Note: the PDK is modified. The flow below ran on ASAP7 with modified .lib files, in which the cells' delays, pin capacitances and power were randomly rescaled. The results are therefore not those of the original ASAP7. The other PDK files (.lef, .gds, wire RC) are unchanged.

### config.mk
export PLATFORM = asap7
export DESIGN_NAME = rcounter_commander
export DESIGN_NICKNAME = d
export VERILOG_FILES = /design/src/rtl/rcounter_commander.sv
export SDC_FILE = /design/constraint.sdc
export NUM_CORES = 1
export LEC_CHECK = 0
export ABC_AREA = 1
export BUFFER_PORTS_ARGS = -buffer_cell BUFx4_ASAP7_75t_R
export CORE_MARGIN = 1.5
export CORE_UTILIZATION = 30
export CORNER = WC
export DETAILED_ROUTE_END_ITERATION = 8
export GPL_TIMING_DRIVEN = 0
export PLACE_DENSITY_LB_ADDON = 0.15
export SYNTH_ARGS = -nofsm -noshare
export SYNTH_HDL_FRONTEND = slang
export SYNTH_SLANG_ARGS = --single-unit
export WC_NLDM_LIB_FILES = /design/modified/asap7sc7p5t_AO_RVT_SS_nldm_211120.lib /design/modified/asap7sc7p5t_INVBUF_RVT_SS_nldm_220122.lib /design/modified/asap7sc7p5t_OA_RVT_SS_nldm_211120.lib /design/modified/asap7sc7p5t_SIMPLE_RVT_SS_nldm_211120.lib /design/modified/asap7sc7p5t_SEQ_RVT_SS_nldm_220123.lib
### constraint.sdc
# times in ps, capacitances in fF
create_clock -name clk_core -period 660 [get_ports clk_core]
set_input_delay 66 -clock clk_core [delete_from_list [all_inputs] [get_ports clk_core]]
set_output_delay 66 -clock clk_core [all_outputs]
set_load 0.5 [all_outputs]
### src/rtl/rcounter_commander.sv
// ---------------------------------------------------------------------------
// rcounter_commander
//   Countdown stopwatch controller driven by five debounced buttons. The user
//   edits a mm:ss.cc preset field by field (SET), starts/pauses the countdown
//   (RUN), and gets a timeout level once the value reaches zero (DONE).
//
// Ports
//   clk_core       in   core clock, rising edge
//   rst            in   asynchronous active-high reset
//   left_button    in   select next more-significant field
//   right_button   in   select next less-significant field
//   up_button      in   increment selected field
//   down_button    in   decrement selected field
//   center_button  in   start / pause / acknowledge
//   min_o          out  BCD minutes   00-59
//   sec_o          out  BCD seconds   00-59
//   ms_10_o        out  BCD hundredths 00-99
//   time_out_o     out  high while in DONE
//   target         out  selected field: 0 = ms_10, 1 = sec, 2 = min
//   state_dbg      out  FSM state for observation: 0 = SET, 1 = RUN, 2 = DONE
//
// Every output comes straight from a register; buttons only reach outputs
// through the clocked edge detector.
// ---------------------------------------------------------------------------
module rcounter_commander #(
   parameter int         CLK_DIV   = 1_000_000,
   parameter logic [7:0] INIT_MIN  = 8'h01,
   parameter logic [7:0] INIT_SEC  = 8'h00,
   parameter logic [7:0] INIT_MS10 = 8'h00
) (
   input  logic       clk_core,
   input  logic       rst,
   input  logic       left_button,
   input  logic       right_button,
   input  logic       up_button,
   input  logic       down_button,
   input  logic       center_button,
   output logic [7:0] min_o,
   output logic [7:0] sec_o,
   output logic [7:0] ms_10_o,
   output logic       time_out_o,
   output logic [1:0] target,
   output logic [1:0] state_dbg
);

   typedef enum logic [1:0] {
      ST_SET  = 2'd0,
      ST_RUN  = 2'd1,
      ST_DONE = 2'd2
   } state_t;

   localparam int          TW        = (CLK_DIV > 2) ? $clog2(CLK_DIV) : 1;
   localparam logic [TW-1:0] TICK_LAST = TW'(CLK_DIV - 1);

   state_t      state;
   logic [7:0]  min_r;
   logic [7:0]  sec_r;
   logic [7:0]  ms_r;
   logic [1:0]  target_r;
   logic        time_out_r;
   logic [TW-1:0] tick;
   logic [4:0]  btn_q;

   // Bit order: 0 center, 1 left, 2 right, 3 up, 4 down (priority low->high index)
   logic [4:0]  btn;
   logic [4:0]  rise;
   logic        is_zero;
   logic        is_last;

   assign btn     = {down_button, up_button, right_button, left_button, center_button};
   assign rise    = btn & ~btn_q;
   assign is_zero = (min_r == 8'h00) && (sec_r == 8'h00) && (ms_r == 8'h00);
   // The decrement taking 00:00.01 to zero is the one that enters DONE.
   assign is_last = (min_r == 8'h00) && (sec_r == 8'h00) && (ms_r == 8'h01);

   // BCD +1 with wrap from max_v to 00.
   function automatic logic [7:0] bcd_inc(input logic [7:0] v, input logic [7:0] max_v);
      if (v == max_v)         return 8'h00;
      else if (v[3:0] == 4'd9) return {v[7:4] + 4'd1, 4'd0};
      else                     return {v[7:4], v[3:0] + 4'd1};
   endfunction

   // BCD -1 with wrap from 00 to max_v.
   function automatic logic [7:0] bcd_dec(input logic [7:0] v, input logic [7:0] max_v);
      if (v == 8'h00)          return max_v;
      else if (v[3:0] == 4'd0) return {v[7:4] - 4'd1, 4'd9};
      else                     return {v[7:4], v[3:0] - 4'd1};
   endfunction

   always_ff @(posedge clk_core or posedge rst) begin
      if (rst) begin
         state      <= ST_SET;
         min_r      <= INIT_MIN;
         sec_r      <= INIT_SEC;
         ms_r       <= INIT_MS10;
         target_r   <= 2'd1;
         time_out_r <= 1'b0;
         tick       <= '0;
         btn_q      <= '0;
      end else begin
         btn_q <= btn;
         case (state)
            ST_SET: begin
               if (rise[0]) begin
                  if (!is_zero) begin
                     state <= ST_RUN;
                     tick  <= '0;
                  end
               end else if (rise[1]) begin
                  target_r <= (target_r == 2'd2) ? 2'd0 : target_r + 2'd1;
               end else if (rise[2]) begin
                  target_r <= (target_r == 2'd0) ? 2'd2 : target_r - 2'd1;
               end else if (rise[3]) begin
                  case (target_r)
                     2'd0:    ms_r  <= bcd_inc(ms_r, 8'h99);
                     2'd1:    sec_r <= bcd_inc(sec_r, 8'h59);
                     default: min_r <= bcd_inc(min_r, 8'h59);
                  endcase
               end else if (rise[4]) begin
                  case (target_r)
                     2'd0:    ms_r  <= bcd_dec(ms_r, 8'h99);
                     2'd1:    sec_r <= bcd_dec(sec_r, 8'h59);
                     default: min_r <= bcd_dec(min_r, 8'h59);
                  endcase
               end
            end

            ST_RUN: begin
               // Pause wins over a coinciding tick; value and phase are held.
               if (rise[0]) begin
                  state <= ST_SET;
               end else if (tick == TICK_LAST) begin
                  tick <= '0;
                  if (ms_r != 8'h00) begin
                     ms_r <= bcd_dec(ms_r, 8'h99);
                  end else begin
                     ms_r <= 8'h99;
                     if (sec_r != 8'h00) begin
                        sec_r <= bcd_dec(sec_r, 8'h59);
                     end else begin
                        // Nonzero value with ms and sec at zero: min > 0 here.
                        sec_r <= 8'h59;
                        min_r <= bcd_dec(min_r, 8'h59);
                     end
                  end
                  if (is_last) begin
                     state      <= ST_DONE;
                     time_out_r <= 1'b1;
                  end
               end else begin
                  tick <= tick + TW'(1);
               end
            end

            ST_DONE: begin
               // Any press only acknowledges; it performs no edit.
               if (|rise) begin
                  state      <= ST_SET;
                  time_out_r <= 1'b0;
               end
            end

            default: state <= ST_SET;
         endcase
      end
   end

   assign min_o      = min_r;
   assign sec_o      = sec_r;
   assign ms_10_o    = ms_r;
   assign time_out_o = time_out_r;
   assign target     = target_r;
   assign state_dbg  = state;

endmodule

### asap7_excerpts/config.mk
# From asap7/config.mk (excerpt)
# The design's config.mk overrides what is set with ?=.
export DONT_USE_CELLS          = *x1p*_ASAP7* *xp*_ASAP7*
export DONT_USE_CELLS          += SDF* ICG*
export IO_PLACER_H             ?= M4
export IO_PLACER_V             ?= M5
export MIN_ROUTING_LAYER       ?= M2
export MIN_CLK_ROUTING_LAYER   ?= M4
export MAX_ROUTING_LAYER       ?= M7
### asap7_excerpts/tech.lef
# From asap7/lef/asap7_tech_1x_201209.lef (excerpt)
LAYER M2
  TYPE ROUTING ;
  DIRECTION HORIZONTAL ;
  WIDTH 0.018 ;
  PITCH 0.045 0.036 ;
END M2
LAYER M3
  TYPE ROUTING ;
  DIRECTION VERTICAL ;
  PITCH 0.036 ;
  WIDTH 0.018 ;
END M3
LAYER M4
  TYPE ROUTING ;
  DIRECTION HORIZONTAL ;
  PITCH 0.048 ;
  WIDTH 0.024 ;
END M4
LAYER M5
  TYPE ROUTING ;
  DIRECTION VERTICAL ;
  PITCH 0.048 ;
  WIDTH 0.024 ;
END M5
LAYER M6
  TYPE ROUTING ;
  DIRECTION HORIZONTAL ;
  PITCH 0.064 ;
  WIDTH 0.032 ;
END M6
LAYER M7
  TYPE ROUTING ;
  DIRECTION VERTICAL ;
  PITCH 0.064 ;
  WIDTH 0.032 ;
  TYPE ROUTING ;
  DIRECTION VERTICAL ;
END M7
# From asap7/lef/asap7sc7p5t_28_R_1x_220121a.lef (excerpt)
SITE asap7sc7p5t
  CLASS CORE ;
  SIZE 0.054 BY 0.270 ;
END asap7sc7p5t
### asap7_excerpts/setRC.tcl
# From asap7/setRC.tcl (excerpt)
# Resistance in kohm and capacitance in fF, per um of wire. Final timing uses extracted values instead.
set_layer_rc -layer M2 -resistance 4.62311E-02 -capacitance 1.84542E-01
set_layer_rc -layer M3 -resistance 3.63251E-02 -capacitance 1.53955E-01
set_layer_rc -layer M4 -resistance 2.03083E-02 -capacitance 1.89434E-01
set_layer_rc -layer M5 -resistance 1.93005E-02 -capacitance 1.71593E-01
set_layer_rc -layer M6 -resistance 1.18619E-02 -capacitance 1.76146E-01
set_layer_rc -layer M7 -resistance 1.25311E-02 -capacitance 1.47030E-01
set_wire_rc -signal -resistance 3.23151E-02 -capacitance 1.73323E-01
set_wire_rc -clock -resistance 5.13971E-02 -capacitance 1.44549E-01
### asap7_excerpts/modified/cells.lib
/* Modified .lib (not the original ASAP7 values) */
/* An excerpt, not the whole library; the values are the modified ones that the flow read. It holds,
   for a selection of cell families, the type with the most instances after synthesis. It also
   covers part of the worst setup path after synthesis. Delay tables are given for some arcs of that
   path, cut to the rows and columns near its slews and loads. The other tables are samples, cut to
   their first index points. Units and nominal conditions, the same in each file, are given once.
   Everything else is left out. */
/* /design/modified/asap7sc7p5t_AO_RVT_SS_nldm_211120.lib (modified) */
library (asap7sc7p5t_AO_RVT_SS_nldm_211120) {
  delay_model : table_lookup;
  capacitive_load_unit (1,ff);
  leakage_power_unit : "1pW";
  time_unit : "1ps";
  voltage_unit : "1V";
  input_threshold_pct_fall : 50;
  input_threshold_pct_rise : 50;
  nom_voltage : 0.63;
  output_threshold_pct_fall : 50;
  output_threshold_pct_rise : 50;
  slew_lower_threshold_pct_fall : 10;
  slew_lower_threshold_pct_rise : 10;
  slew_upper_threshold_pct_fall : 90;
  slew_upper_threshold_pct_rise : 90;
  lu_table_template (delay_template_7x7_x1) {
    variable_1 : input_net_transition;
    variable_2 : total_output_net_capacitance;
  }
  cell (AO21x1_ASAP7_75t_R) {
    area : 0.08748;
    leakage_power () {
      value : 1914.68;
    }
    pin (Y) {
      direction : output;
      function : "(A1 * A2) + (B)";
      timing () {
        related_pin : "A1";
        timing_sense : positive_unate;
        timing_type : combinational;
        cell_rise (delay_template_7x7_x1) {
          index_1 ("5, 10");
          index_2 ("0.72, 1.44, 2.88");
          values ( \
            "34.3426, 41.6504, 55.1144", \
            "36.1, 43.4122, 56.8742" \
          );
        }
      }
    }
    pin (A1) {
      direction : input;
      capacitance : 0.607117;
      rise_capacitance : 0.607117;
      fall_capacitance : 0.598331;
    }
    pin (A2) {
      direction : input;
      capacitance : 0.623337;
      rise_capacitance : 0.623057;
      fall_capacitance : 0.623337;
    }
    pin (B) {
      direction : input;
      capacitance : 0.624386;
      rise_capacitance : 0.619902;
      fall_capacitance : 0.624386;
    }
  }
}
/* /design/modified/asap7sc7p5t_INVBUF_RVT_SS_nldm_220122.lib (modified) */
library (asap7sc7p5t_INVBUF_RVT_SS_nldm_211120) {
  lu_table_template (delay_template_7x7_x1) {
    variable_1 : input_net_transition;
    variable_2 : total_output_net_capacitance;
  }
  cell (BUFx3_ASAP7_75t_R) {
    area : 0.08748;
    leakage_power () {
      value : 6195.18;
    }
    pin (Y) {
      direction : output;
      function : "A";
      timing () {
        related_pin : "A";
        timing_sense : positive_unate;
        timing_type : combinational;
        cell_rise (delay_template_7x7_x1) {
          index_1 ("5, 10, 20");
          index_2 ("1.44, 2.88");
          values ( \
            "19.8833, 23.3563", \
            "21.514, 24.9722", \
            "24.9717, 28.4069" \
          );
        }
      }
    }
    pin (A) {
      direction : input;
      capacitance : 0.693494;
      rise_capacitance : 0.693434;
      fall_capacitance : 0.693494;
    }
  }
  cell (INVx1_ASAP7_75t_R) {
    area : 0.04374;
    leakage_power () {
      value : 1301.17;
    }
    pin (Y) {
      direction : output;
      function : "!A";
    }
    pin (A) {
      direction : input;
      capacitance : 0.665581;
      rise_capacitance : 0.665581;
      fall_capacitance : 0.664829;
    }
  }
  cell (INVx4_ASAP7_75t_R) {
    area : 0.08748;
    pin (Y) {
      direction : output;
      function : "!A";
      timing () {
        related_pin : "A";
        timing_sense : negative_unate;
        timing_type : combinational;
        cell_rise (delay_template_7x7_x1) {
          index_1 ("40, 80");
          index_2 ("2.88, 5.76, 11.52");
          values ( \
            "18.8301, 25.5373, 35.5927", \
            "24.8433, 34.2564, 48.2471" \
          );
        }
      }
    }
    pin (A) {
      direction : input;
      capacitance : 2.49658;
      rise_capacitance : 2.49658;
      fall_capacitance : 2.49438;
    }
  }
}
/* /design/modified/asap7sc7p5t_OA_RVT_SS_nldm_211120.lib (modified) */
library (asap7sc7p5t_OA_RVT_SS_nldm_211120) {
  lu_table_template (delay_template_7x7_x1) {
    variable_1 : input_net_transition;
    variable_2 : total_output_net_capacitance;
  }
  power_lut_template (power_template_7x7_x1) {
    variable_1 : input_transition_time;
    variable_2 : total_output_net_capacitance;
  }
  cell (OAI21x1_ASAP7_75t_R) {
    area : 0.11664;
    leakage_power () {
      value : 3856.6;
    }
    pin (Y) {
      direction : output;
      function : "(!A1 * !A2) + (!B)";
      timing () {
        related_pin : "A1";
        timing_sense : negative_unate;
        timing_type : combinational;
        cell_rise (delay_template_7x7_x1) {
          index_1 ("10, 20, 40, 80");
          index_2 ("0.72, 1.44, 2.88, 5.76, 11.52");
          values ( \
            "20.1579, 25.8358, 37.1513, 59.4301, 103.934", \
            "23.849, 29.5412, 40.8774, 63.2032, 107.728", \
            "30.3679, 37.124, 48.3381, 70.8299, 115.436", \
            "38.8644, 47.6118, 62.7585, 87.1056, 131.292" \
          );
        }
      }
      internal_power () {
        related_pin : "B";
        when : "(!A1 * A2)";
        rise_power (power_template_7x7_x1) {
          index_1 ("5, 10");
          index_2 ("0.72, 1.44");
          values ( \
            "0.153585, 0.155506", \
            "0.150855, 0.152772" \
          );
        }
      }
    }
    pin (A1) {
      direction : input;
      capacitance : 1.15163;
      rise_capacitance : 1.15163;
      fall_capacitance : 1.1407;
    }
    pin (A2) {
      direction : input;
      capacitance : 0.979291;
      rise_capacitance : 0.979291;
      fall_capacitance : 0.977199;
    }
    pin (B) {
      direction : input;
      capacitance : 1.30767;
      rise_capacitance : 1.30664;
      fall_capacitance : 1.30767;
    }
  }
}
/* /design/modified/asap7sc7p5t_SIMPLE_RVT_SS_nldm_211120.lib (modified) */
library (asap7sc7p5t_SIMPLE_RVT_SS_nldm_211120) {
  lu_table_template (delay_template_7x7_x1) {
    variable_1 : input_net_transition;
    variable_2 : total_output_net_capacitance;
  }
  power_lut_template (power_template_7x7_x1) {
    variable_1 : input_transition_time;
    variable_2 : total_output_net_capacitance;
  }
  cell (AND2x2_ASAP7_75t_R) {
    area : 0.08748;
    leakage_power () {
      value : 3523.2;
    }
    pin (Y) {
      direction : output;
      function : "(A * B)";
      timing () {
        related_pin : "A";
        timing_sense : positive_unate;
        timing_type : combinational;
        cell_rise (delay_template_7x7_x1) {
          index_1 ("5, 10, 20");
          index_2 ("1.44, 2.88, 5.76");
          values ( \
            "30.0315, 36.0531, 46.6591", \
            "31.5449, 37.5635, 48.1769", \
            "34.325, 40.3249, 50.935" \
          );
        }
      }
    }
    pin (A) {
      direction : input;
      capacitance : 0.617544;
      rise_capacitance : 0.617544;
      fall_capacitance : 0.603273;
    }
    pin (B) {
      direction : input;
      capacitance : 0.676735;
      rise_capacitance : 0.676045;
      fall_capacitance : 0.676735;
    }
  }
  cell (NAND2x1_ASAP7_75t_R) {
    area : 0.08748;
    leakage_power () {
      value : 2274.38;
    }
    pin (Y) {
      direction : output;
      function : "(!A) + (!B)";
      timing () {
        related_pin : "B";
        timing_sense : negative_unate;
        timing_type : combinational;
        cell_fall (delay_template_7x7_x1) {
          index_1 ("20, 40, 80");
          index_2 ("0.72, 1.44, 2.88");
          values ( \
            "13.7888, 17.4944, 23.9094", \
            "17.7984, 22.887, 30.8977", \
            "22.7833, 29.7636, 40.8407" \
          );
        }
      }
      internal_power () {
        related_pin : "B";
        rise_power (power_template_7x7_x1) {
          index_1 ("5, 10, 20");
          index_2 ("0.72, 1.44");
          values ( \
            "0.0990938, 0.102193", \
            "0.095024, 0.098905", \
            "0.0918637, 0.0939571" \
          );
        }
      }
    }
    pin (A) {
      direction : input;
      capacitance : 0.82316;
      rise_capacitance : 0.82316;
      fall_capacitance : 0.794254;
    }
    pin (B) {
      direction : input;
      capacitance : 0.822755;
      rise_capacitance : 0.822673;
      fall_capacitance : 0.822755;
    }
  }
  cell (NAND2x2_ASAP7_75t_R) {
    area : 0.1458;
    pin (Y) {
      direction : output;
      function : "(!A) + (!B)";
      timing () {
        related_pin : "A";
        timing_sense : negative_unate;
        timing_type : combinational;
        cell_fall (delay_template_7x7_x1) {
          index_1 ("40, 80");
          index_2 ("5.76, 11.52");
          values ( \
            "29.8432, 42.8194", \
            "37.8316, 52.9384" \
          );
        }
      }
    }
    pin (A) {
      direction : input;
      capacitance : 1.59419;
      rise_capacitance : 1.59419;
      fall_capacitance : 1.53999;
    }
    pin (B) {
      direction : input;
      capacitance : 1.70075;
      rise_capacitance : 1.70075;
      fall_capacitance : 1.69869;
    }
  }
  cell (NOR2x1_ASAP7_75t_R) {
    area : 0.08748;
    leakage_power () {
      value : 2650.96;
    }
    pin (Y) {
      direction : output;
      function : "(!A * !B)";
    }
    pin (A) {
      direction : input;
      capacitance : 1.15645;
      rise_capacitance : 1.1231;
      fall_capacitance : 1.15645;
    }
    pin (B) {
      direction : input;
      capacitance : 1.17545;
      rise_capacitance : 1.17545;
      fall_capacitance : 1.17334;
    }
  }
  cell (NOR2x2_ASAP7_75t_R) {
    area : 0.1458;
    pin (Y) {
      direction : output;
      function : "(!A * !B)";
      timing () {
        related_pin : "A";
        timing_sense : negative_unate;
        timing_type : combinational;
        cell_rise (delay_template_7x7_x1) {
          index_1 ("40, 80");
          index_2 ("2.88, 5.76");
          values ( \
            "31.1025, 42.263", \
            "37.9367, 51.4842" \
          );
        }
      }
    }
    pin (A) {
      direction : input;
      capacitance : 2.22646;
      rise_capacitance : 2.163;
      fall_capacitance : 2.22646;
    }
    pin (B) {
      direction : input;
      capacitance : 2.37048;
      rise_capacitance : 2.37048;
      fall_capacitance : 2.36738;
    }
  }
  cell (OR3x1_ASAP7_75t_R) {
    area : 0.08748;
    leakage_power () {
      value : 2343.39;
    }
    pin (Y) {
      direction : output;
      function : "(A) + (B) + (C)";
      timing () {
        related_pin : "A";
        timing_sense : positive_unate;
        timing_type : combinational;
        cell_rise (delay_template_7x7_x1) {
          index_1 ("5, 10");
          index_2 ("0.72, 1.44");
          values ( \
            "19.6358, 24.6103", \
            "21.4159, 26.4148" \
          );
        }
      }
    }
    pin (A) {
      direction : input;
      capacitance : 0.598605;
      rise_capacitance : 0.598605;
      fall_capacitance : 0.597799;
    }
    pin (B) {
      direction : input;
      capacitance : 0.556884;
      rise_capacitance : 0.549697;
      fall_capacitance : 0.556884;
    }
    pin (C) {
      direction : input;
      capacitance : 0.557452;
      rise_capacitance : 0.547714;
      fall_capacitance : 0.557452;
    }
  }
  cell (TIEHIx1_ASAP7_75t_R) {
    area : 0.04374;
    leakage_power () {
      value : 1.92977;
    }
    pin (H) {
      direction : output;
      function : "1";
    }
  }
  cell (XOR2x2_ASAP7_75t_R) {
    area : 0.16038;
    leakage_power () {
      value : 3884.01;
    }
    pin (Y) {
      direction : output;
      function : "(A * !B) + (!A * B)";
      timing () {
        related_pin : "A";
        timing_sense : positive_unate;
        timing_type : combinational;
        when : "!B";
        cell_rise (delay_template_7x7_x1) {
          index_1 ("5, 10, 20");
          index_2 ("1.44, 2.88");
          values ( \
            "37.904, 44.91", \
            "39.5754, 46.5664", \
            "42.4545, 49.4453" \
          );
        }
      }
    }
    pin (A) {
      direction : input;
      capacitance : 0.948926;
      rise_capacitance : 0.877528;
      fall_capacitance : 0.948926;
    }
    pin (B) {
      direction : input;
      capacitance : 1.00929;
      rise_capacitance : 1.00929;
      fall_capacitance : 1.00033;
    }
  }
}
/* /design/modified/asap7sc7p5t_SEQ_RVT_SS_nldm_220123.lib (modified) */
library (asap7sc7p5t_SEQ_RVT_SS_nldm_220123) {
  lu_table_template (delay_template_7x7) {
    variable_1 : input_net_transition;
    variable_2 : total_output_net_capacitance;
  }
  power_lut_template (passive_power_template_7x1) {
    variable_1 : input_transition_time;
  }
  cell (DFFASRHQNx1_ASAP7_75t_R) {
    area : 0.37908;
    leakage_power () {
      value : 5245.75;
    }
    pin (QN) {
      direction : output;
      function : "IQN";
      timing () {
        related_pin : "CLK";
        timing_sense : non_unate;
        timing_type : rising_edge;
        cell_fall (delay_template_7x7) {
          index_1 ("5, 10, 20");
          index_2 ("1.44, 2.88, 5.76, 11.52");
          values ( \
            "78.9346, 91.4267, 109.511, 138.257", \
            "80.5654, 93.06, 111.132, 139.909", \
            "83.8021, 96.301, 114.381, 143.141" \
          );
        }
      }
    }
    pin (CLK) {
      direction : input;
      capacitance : 0.386244;
      rise_capacitance : 0.386244;
      fall_capacitance : 0.385722;
      internal_power () {
        when : "(!D * !RESETN * !SETN * !QN)";
        rise_power (passive_power_template_7x1) {
          index_1 ("5, 10");
          values ( \
            "0.167692, 0.16645" \
          );
        }
      }
    }
    pin (D) {
      direction : input;
      capacitance : 0.469752;
      rise_capacitance : 0.469752;
      fall_capacitance : 0.464307;
    }
    pin (RESETN) {
      direction : input;
      capacitance : 0.626582;
      rise_capacitance : 0.626582;
      fall_capacitance : 0.623949;
    }
    pin (SETN) {
      direction : input;
      capacitance : 0.913505;
      rise_capacitance : 0.913505;
      fall_capacitance : 0.913051;
    }
    ff (IQN,IQNN) {
      clear : "!SETN";
      clocked_on : "CLK";
      next_state : "!D";
      preset : "!RESETN";
    }
  }
}
Results with the modified .lib:
After elaboration in Yosys (flattened, before gate mapping)
Index checks and enable logic that the tools add are counted.
{"block": "classes", "n_addsub": 15, "n_eq_ne": 33, "n_mux": 68, "bitwise_logic": 3, "reduce_logical": 28}
{"operator": "8-bit 2-to-1 mux", "n": 44}
{"operator": "20-bit 2-to-1 mux", "n": 4}
{"operator": "8-bit one-hot mux with 2 select lines", "n": 3}
{"operator": "20-bit one-hot mux with 2 select lines", "n": 1}
{"operator": "4-bit by 1-bit adder with 4-bit output, second input constant", "n": 6}
{"operator": "8-bit logical NOT", "n": 3}
{"operator": "2-bit != test, second input constant", "n": 12}
{"operator": "4-bit by 1-bit subtractor with 4-bit output, second input constant", "n": 6}
{"operator": "20-bit by 1-bit adder with 20-bit output, second input constant", "n": 1}
{"operator": "20-bit equality test, second input constant", "n": 1}
{"operator": "2-bit 2-to-1 mux", "n": 10}
{"operator": "9-bit AND reduction", "n": 2}
{"operator": "8-bit by 7-bit equality test with 1-bit output, second input constant", "n": 2}
{"operator": "8-bit nonzero test", "n": 2}
{"operator": "3-bit != test, second input constant", "n": 5}
{"operator": "4-bit equality test, second input constant", "n": 3}
{"operator": "4-bit logical NOT", "n": 3}
{"operator": "4-bit != test, second input constant", "n": 3}
{"operator": "12-bit AND reduction", "n": 1}
{"operator": "11-bit AND reduction", "n": 1}
{"operator": "10-bit AND reduction", "n": 1}
{"operator": "5-bit AND reduction", "n": 2}
{"operator": "8-bit by 1-bit equality test with 1-bit output, second input constant", "n": 1}
{"operator": "8-bit equality test, second input constant", "n": 1}
{"operator": "other kinds (19)", "n": 29}
{"block": "totals", "regBits": 54, "inputBits": 7, "out_inout_bits": 29}

Depth between registers and ports, before layout
{"block": "logic_depth", "depth_word": 10, "depth_mapped": 12, "mapped_depth_nobuf": 12}

Worst setup path after synthesis
Ideal clock, no wire load.
{"block": "synth_timing", "path_kind": "register to register", "start": "register tick[0]", "end": "register time_out_r (netlist: time_out_o)", "setup_time_ps": 29.5, "t_arrival_ps": 447.3, "path_slack_ps": 183.2, "path_stages_with_launch": 10, "n_path_buf": 0, "period_less_slack_ps": 476.8, "path_cell_list": "DFFASRHQNx1 NOR2x2 NAND2x2 INVx4 NAND3x2 OAI21x1 INVx2 OAI21x1 NAND2x1 INVx2"}
{"block": "synth_via", "elab_chain_len": 3}
{"element": "from (decl)", "line_no": "61", "rtl": "logic [TW-1:0] tick;"}
{"element": "from (signal assigned)", "line_no": "151", "rtl": "tick <= tick + TW'(1);"}
{"element": "20-bit equality test", "line_no": "132", "rtl": "end else if (tick == TICK_LAST) begin"}
{"element": "2-bit != test (no source line)"}
{"element": "5-bit AND reduction (no source line)"}
{"element": "to (signal assigned)", "line_no": "97", "rtl": "time_out_r <= 1'b0;"}
{"element": "to (signal assigned)", "line_no": "148", "rtl": "time_out_r <= 1'b1;"}
{"element": "to (signal assigned)", "line_no": "159", "rtl": "time_out_r <= 1'b0;"}
{"element": "to (decl)", "line_no": "60", "rtl": "logic time_out_r;"}
Every way passes these cells.
A chain may end at the register's enable or synchronous reset.

Worst setup path in the final report
Ends and elaborated chain as after synthesis.

The excerpt's cells in the synthesized netlist
{"cell": "NAND2x1", "n": 146, "total_area_um2": 12.772}
{"cell": "INVx1", "n": 101, "total_area_um2": 4.418}
{"cell": "OAI21x1", "n": 59, "total_area_um2": 6.882}
{"cell": "DFFASRHQNx1", "n": 54, "total_area_um2": 20.470}
{"cell": "NOR2x1", "n": 28, "total_area_um2": 2.449}
{"cell": "XOR2x2", "n": 26, "total_area_um2": 4.170}
{"cell": "AO21x1", "n": 23, "total_area_um2": 2.012}
{"cell": "OR3x1", "n": 16, "total_area_um2": 1.400}
{"cell": "AND2x2", "n": 10, "total_area_um2": 0.875}
{"cell": "NAND2x2", "n": 7, "total_area_um2": 1.021}
{"cell": "BUFx3", "n": 5, "total_area_um2": 0.437}
{"cell": "NOR2x2", "n": 4, "total_area_um2": 0.583}
{"cell": "INVx4", "n": 1, "total_area_um2": 0.087}
{"cell": "TIEHIx1", "n": 1, "total_area_um2": 0.044}
{"cell": "types not in the excerpt (13)", "n": 94, "total_area_um2": 12.203}
{"cell": "total", "n": 575, "total_area_um2": 69.824}

Worst setup path after synthesis, arc by arc
Ideal clock, no wire load.
{"block": "synth_launch", "path_kind": "register to register", "launch_clk_at_ps": 0.0}
{"cell": "DFFASRHQNx1", "pins": "CLK to QN", "edges": "rise to fall", "in_slew_ps": 0.0, "load_cap_fF": 5.11, "arc_delay_ps": 103.8}
{"cell": "NOR2x2", "pins": "A to Y", "edges": "fall to rise", "in_slew_ps": 71.2, "load_cap_fF": 3.29, "arc_delay_ps": 38.3}
{"cell": "NAND2x2", "pins": "A to Y", "edges": "rise to fall", "in_slew_ps": 48.4, "load_cap_fF": 6.37, "arc_delay_ps": 33.0}
{"cell": "INVx4", "pins": "A to Y", "edges": "fall to rise", "in_slew_ps": 41.2, "load_cap_fF": 3.62, "arc_delay_ps": 20.8}
{"cell": "NAND3x2", "pins": "A to Y", "edges": "rise to fall", "in_slew_ps": 24.1, "load_cap_fF": 1.81, "arc_delay_ps": 16.5}
{"cell": "OAI21x1", "pins": "A1 to Y", "edges": "fall to rise", "in_slew_ps": 24.5, "load_cap_fF": 9.37, "arc_delay_ps": 92.8}
{"cell": "INVx2", "pins": "A to Y", "edges": "rise to fall", "in_slew_ps": 172.7, "load_cap_fF": 7.70, "arc_delay_ps": 68.3}
{"cell": "OAI21x1", "pins": "A1 to Y", "edges": "fall to rise", "in_slew_ps": 75.5, "load_cap_fF": 0.82, "arc_delay_ps": 39.1}
{"cell": "NAND2x1", "pins": "B to Y", "edges": "rise to fall", "in_slew_ps": 48.0, "load_cap_fF": 1.27, "arc_delay_ps": 23.0}
{"cell": "INVx2", "pins": "A to Y", "edges": "fall to rise", "in_slew_ps": 25.6, "load_cap_fF": 0.47, "arc_delay_ps": 11.8}
{"block": "synth_capture", "t_arrival_ps": 447.3, "required_ps": 630.5, "path_slack_ps": 183.2}

Results with the modified .lib:
==> out/results.ini <==
[run_status]
outcome=finished clean

[floorplanning]
start_util=0.303
die_area_um2=333
die_height_um=18.3
num_io_pins=36
die-width_um=18.3
core-area_um2=230
std_cell_rows=56

[cells_and_area]
multi_input_area_um2=43.0
nFillCells=1149
seq_area_um2=20.5
area.growth.synth_to_final_pct=15.4
drive_gt1_frac=0.199
antenna_cells=0
layout.nets=683

[power]
p_leak_nw=1480
power_density_nw_per_um2=5660
peakVddDrop_v=0.00162

[clocking]
clkTransAtPathRegs_ps=44
cts_root_buffer=BUFx4
cts_tree=done
cts_buffer_depth=2
insertion_delay_ps=82
cts_num_sinks=54
numCtsBuffers=5
cts_max_level=2
post_cts_resize_count=0

[sta]
clock_skew_ps=7.42
worstMarginPinSlew_ps=200
rsz0062_at_grt=false
fmax_ghz=1.89
min_period_over_period=0.803
slew_violations=0
worst_slack_ps=130
setup_viol=0
maxSlewHeadroom=0.376
hold_viol=0
setup-tns-final_ps=0
period_needed_ps=530

[routing]
drcViolationCount=0
via_per_inst=5.94
drt_first_pass_iters=2
drtIter0Drc=73
wl_per_cell_um=1.73
ant_nets=0
vias=4687
drt-total-wl_um=1360

[hold_path]
worstHoldStart=up_button
hold_path.class=primary input to flip-flop

[setup_path]
path_cells=NOR2x2 > NAND2x2 > INVx4 > NAND3x2 > OAI21x1 > INVx2 > OAI21x1 > NAND2x1 > INVx2
r2r_slack_ps=130
slowest_stage=DFFASRHQNx1
cp-end-kind=flip-flop
r2r_end=time_out_o$_DFFE_PP0P_
cp_max_fo=8
r2r-start=tick[0]$_DFFE_PP0P_
cp-startpoint=tick[0]$_DFFE_PP0P_
critPathKind=flip-flop to flip-flop
worst_ep_required_time_ps=715
slowest_delay_ps=118
arrival_ps=585
reg2regPathDepth=9
start_kind=flip-flop
cp-endpoint=time_out_o$_DFFE_PP0P_

[yosys]
async_flop_share=1.00
ys.warnings.count=1
yosysSeqAreaShare=0.293
synth_ff_type=DFFASRHQNx1
synth_cells=575
ys_seq_elements=54
syn_area_um2=69.8
postSynthAreaPerCell_um2=0.121
synth.distinct_cells=27

[place]
place_worst_setup_slack_ps=129
portBuffers=35
post-dp-hpwl_um=1080
place_congestion=0.534

[global_route]
use_m3=0.104
top_usage_layer=M2
first_global_vias=4521
globalRouteOverflowTotal=0
grt_max_degree=31
m4_usage=0.00931
grt_pass1_wl_um=2260
track_usage=0.0507
gr-usage-m2=0.120

[run]
maxCapViolCount=0

[where the power goes]
| group | internal (mW) | switching (mW) |
|---|---|---|
| combinational | 0.110 | 0.203 |
| clock | 0.0168 | 0.0242 |
| sequential | 0.0674 | 0.0340 |
| total | 0.194 | 0.261 |
[worst max-delay path, delay by kind of cell, from the launching register on]
family	cells	cell delay, ps
flops	1	118
buf+inv	3	117
compound gates	2	145
simple gates	4	122
[cell usage after synthesis (5+ instances only)]
cell | count | share of area
OAI21x1 | 59 | 0.099
NAND2x1 | 146 | 0.18
AND3x1 | 10 | 0.013
NAND3x1 | 40 | 0.092
XOR2x2 | 26 | 0.060
NAND3x2 | 5 | 0.021
OR3x1 | 16 | 0.020
BUFx3 | 5 | 0.0063
NAND2x2 | 7 | 0.015
INVx2 | 12 | 0.010
NOR2x1 | 28 | 0.035
INVx1 | 101 | 0.063
AND2x2 | 10 | 0.013
AO21x1 | 23 | 0.029
OR4x1 | 7 | 0.010
OR2x2 | 6 | 0.0075
DFFASRHQNx1 | 54 | 0.29
[kinds of logic (layout without fill, tap and decap cells)]
group | Yosys count | in the layout | synth area share
xor gates and xnor gates | 27 | 27 | 0.0622
and+or+nand+nor | 283 | 283 | 0.422
other | 1 | 54 | 0.000626
DFF | 54 | 54 | 0.293
AOI/OAI and AO/OA | 85 | 85 | 0.132
buffers and inverters | 125 | 174 | 0.0898
[worst min-delay path by stage]
stage | depth (start not counted) | endpoint | slack, ps
6_report | 2 | btn_q[3]$_DFF_PP0_ | 15
4_1_cts | 2 | btn_q[3]$_DFF_PP0_ | 9
2_1_floorplan | 0 | btn_q[0]$_DFF_PP0_ | 49
3_3_place_gp | 1 | btn_q[3]$_DFF_PP0_ | 84
3_5_place_dp | 1 | btn_q[3]$_DFF_PP0_ | 84
5_1_grt | 2 | btn_q[3]$_DFF_PP0_ | 6
[cell type report]
type	instances	area share
inverter	116	0.0668
clock inverter	1	0.000905
tap	112	0.0405
multi-input combinational	395	0.534
tie	54	0.0293
sequential	54	0.254
buffer	9	0.0114
clock buffer	7	0.00977
timing repair buffer	41	0.0529
[through the flow]
step           hold slack (ps)  std cells  total power [mW]   util  instance area (um^2)
3_5_place_dp              84.5        776             0.420  0.345                  79.3
3_3_place_gp              84.5        775             0.419  0.343                  79.0
5_1_grt                   5.89        789             0.484  0.350                  80.6
2_1_floorplan             49.4        628             0.356      -                  72.1
4_1_cts                   9.39        789             0.464  0.350                  80.6
6_report                  14.5        789             0.456  0.350                  80.6
[cells in the final DEF, fill, tap and decap left out, types with 4 or more instances in the layout]
| cell | netlist | layout |
|---|---|---|
| BUFx2 | 1 | 7 |
| NAND2x1 | 146 | 146 |
| OR3x1 | 16 | 16 |
| NAND2x2 | 7 | 7 |
| AND2x2 | 10 | 10 |
| NAND3x2 | 5 | 5 |
| AND4x1 | 4 | 4 |
| OAI21x1 | 59 | 59 |
| NOR2x2 | 4 | 4 |
| INVx2 | 12 | 12 |
| NOR2x1 | 28 | 28 |
| AND3x1 | 10 | 10 |
| INVx1 | 101 | 100 |
| OR4x1 | 7 | 7 |
| TIEHIx1 | 1 | 54 |
| BUFx3 | 5 | 5 |
| BUFx4 | 0 | 40 |
| DFFASRHQNx1 | 54 | 54 |
| NAND3x1 | 40 | 40 |
| INVx3 | 2 | 4 |
| OR2x2 | 6 | 6 |
| XOR2x2 | 26 | 26 |
| AO21x1 | 23 | 23 |
[state kept, by name, indices dropped and copies added (netlist names)]
register    flops
min_o           8
tick           20
state_dbg       2
time_out_o      1
sec_o           8
target          2
btn_q           5
ms_10_o         8
[routing by layer]
layer  part of all wire  up-vias  wire [um]
M7                    0        -          0
M6                    0        0          0
M5                0.019        0         26
M4                0.033       28         45
M3                 0.51      115        698
M2                 0.43     2626        592
M1                    -     1918          -
[timing repair]
action | 4_1_cts | 5_1_grt
hold buffers | 5 | 0
hold endpoints to repair | 5 | 0
setup buffers | 0 | 0
No activity file was read; power rests on OpenSTA's default activity.
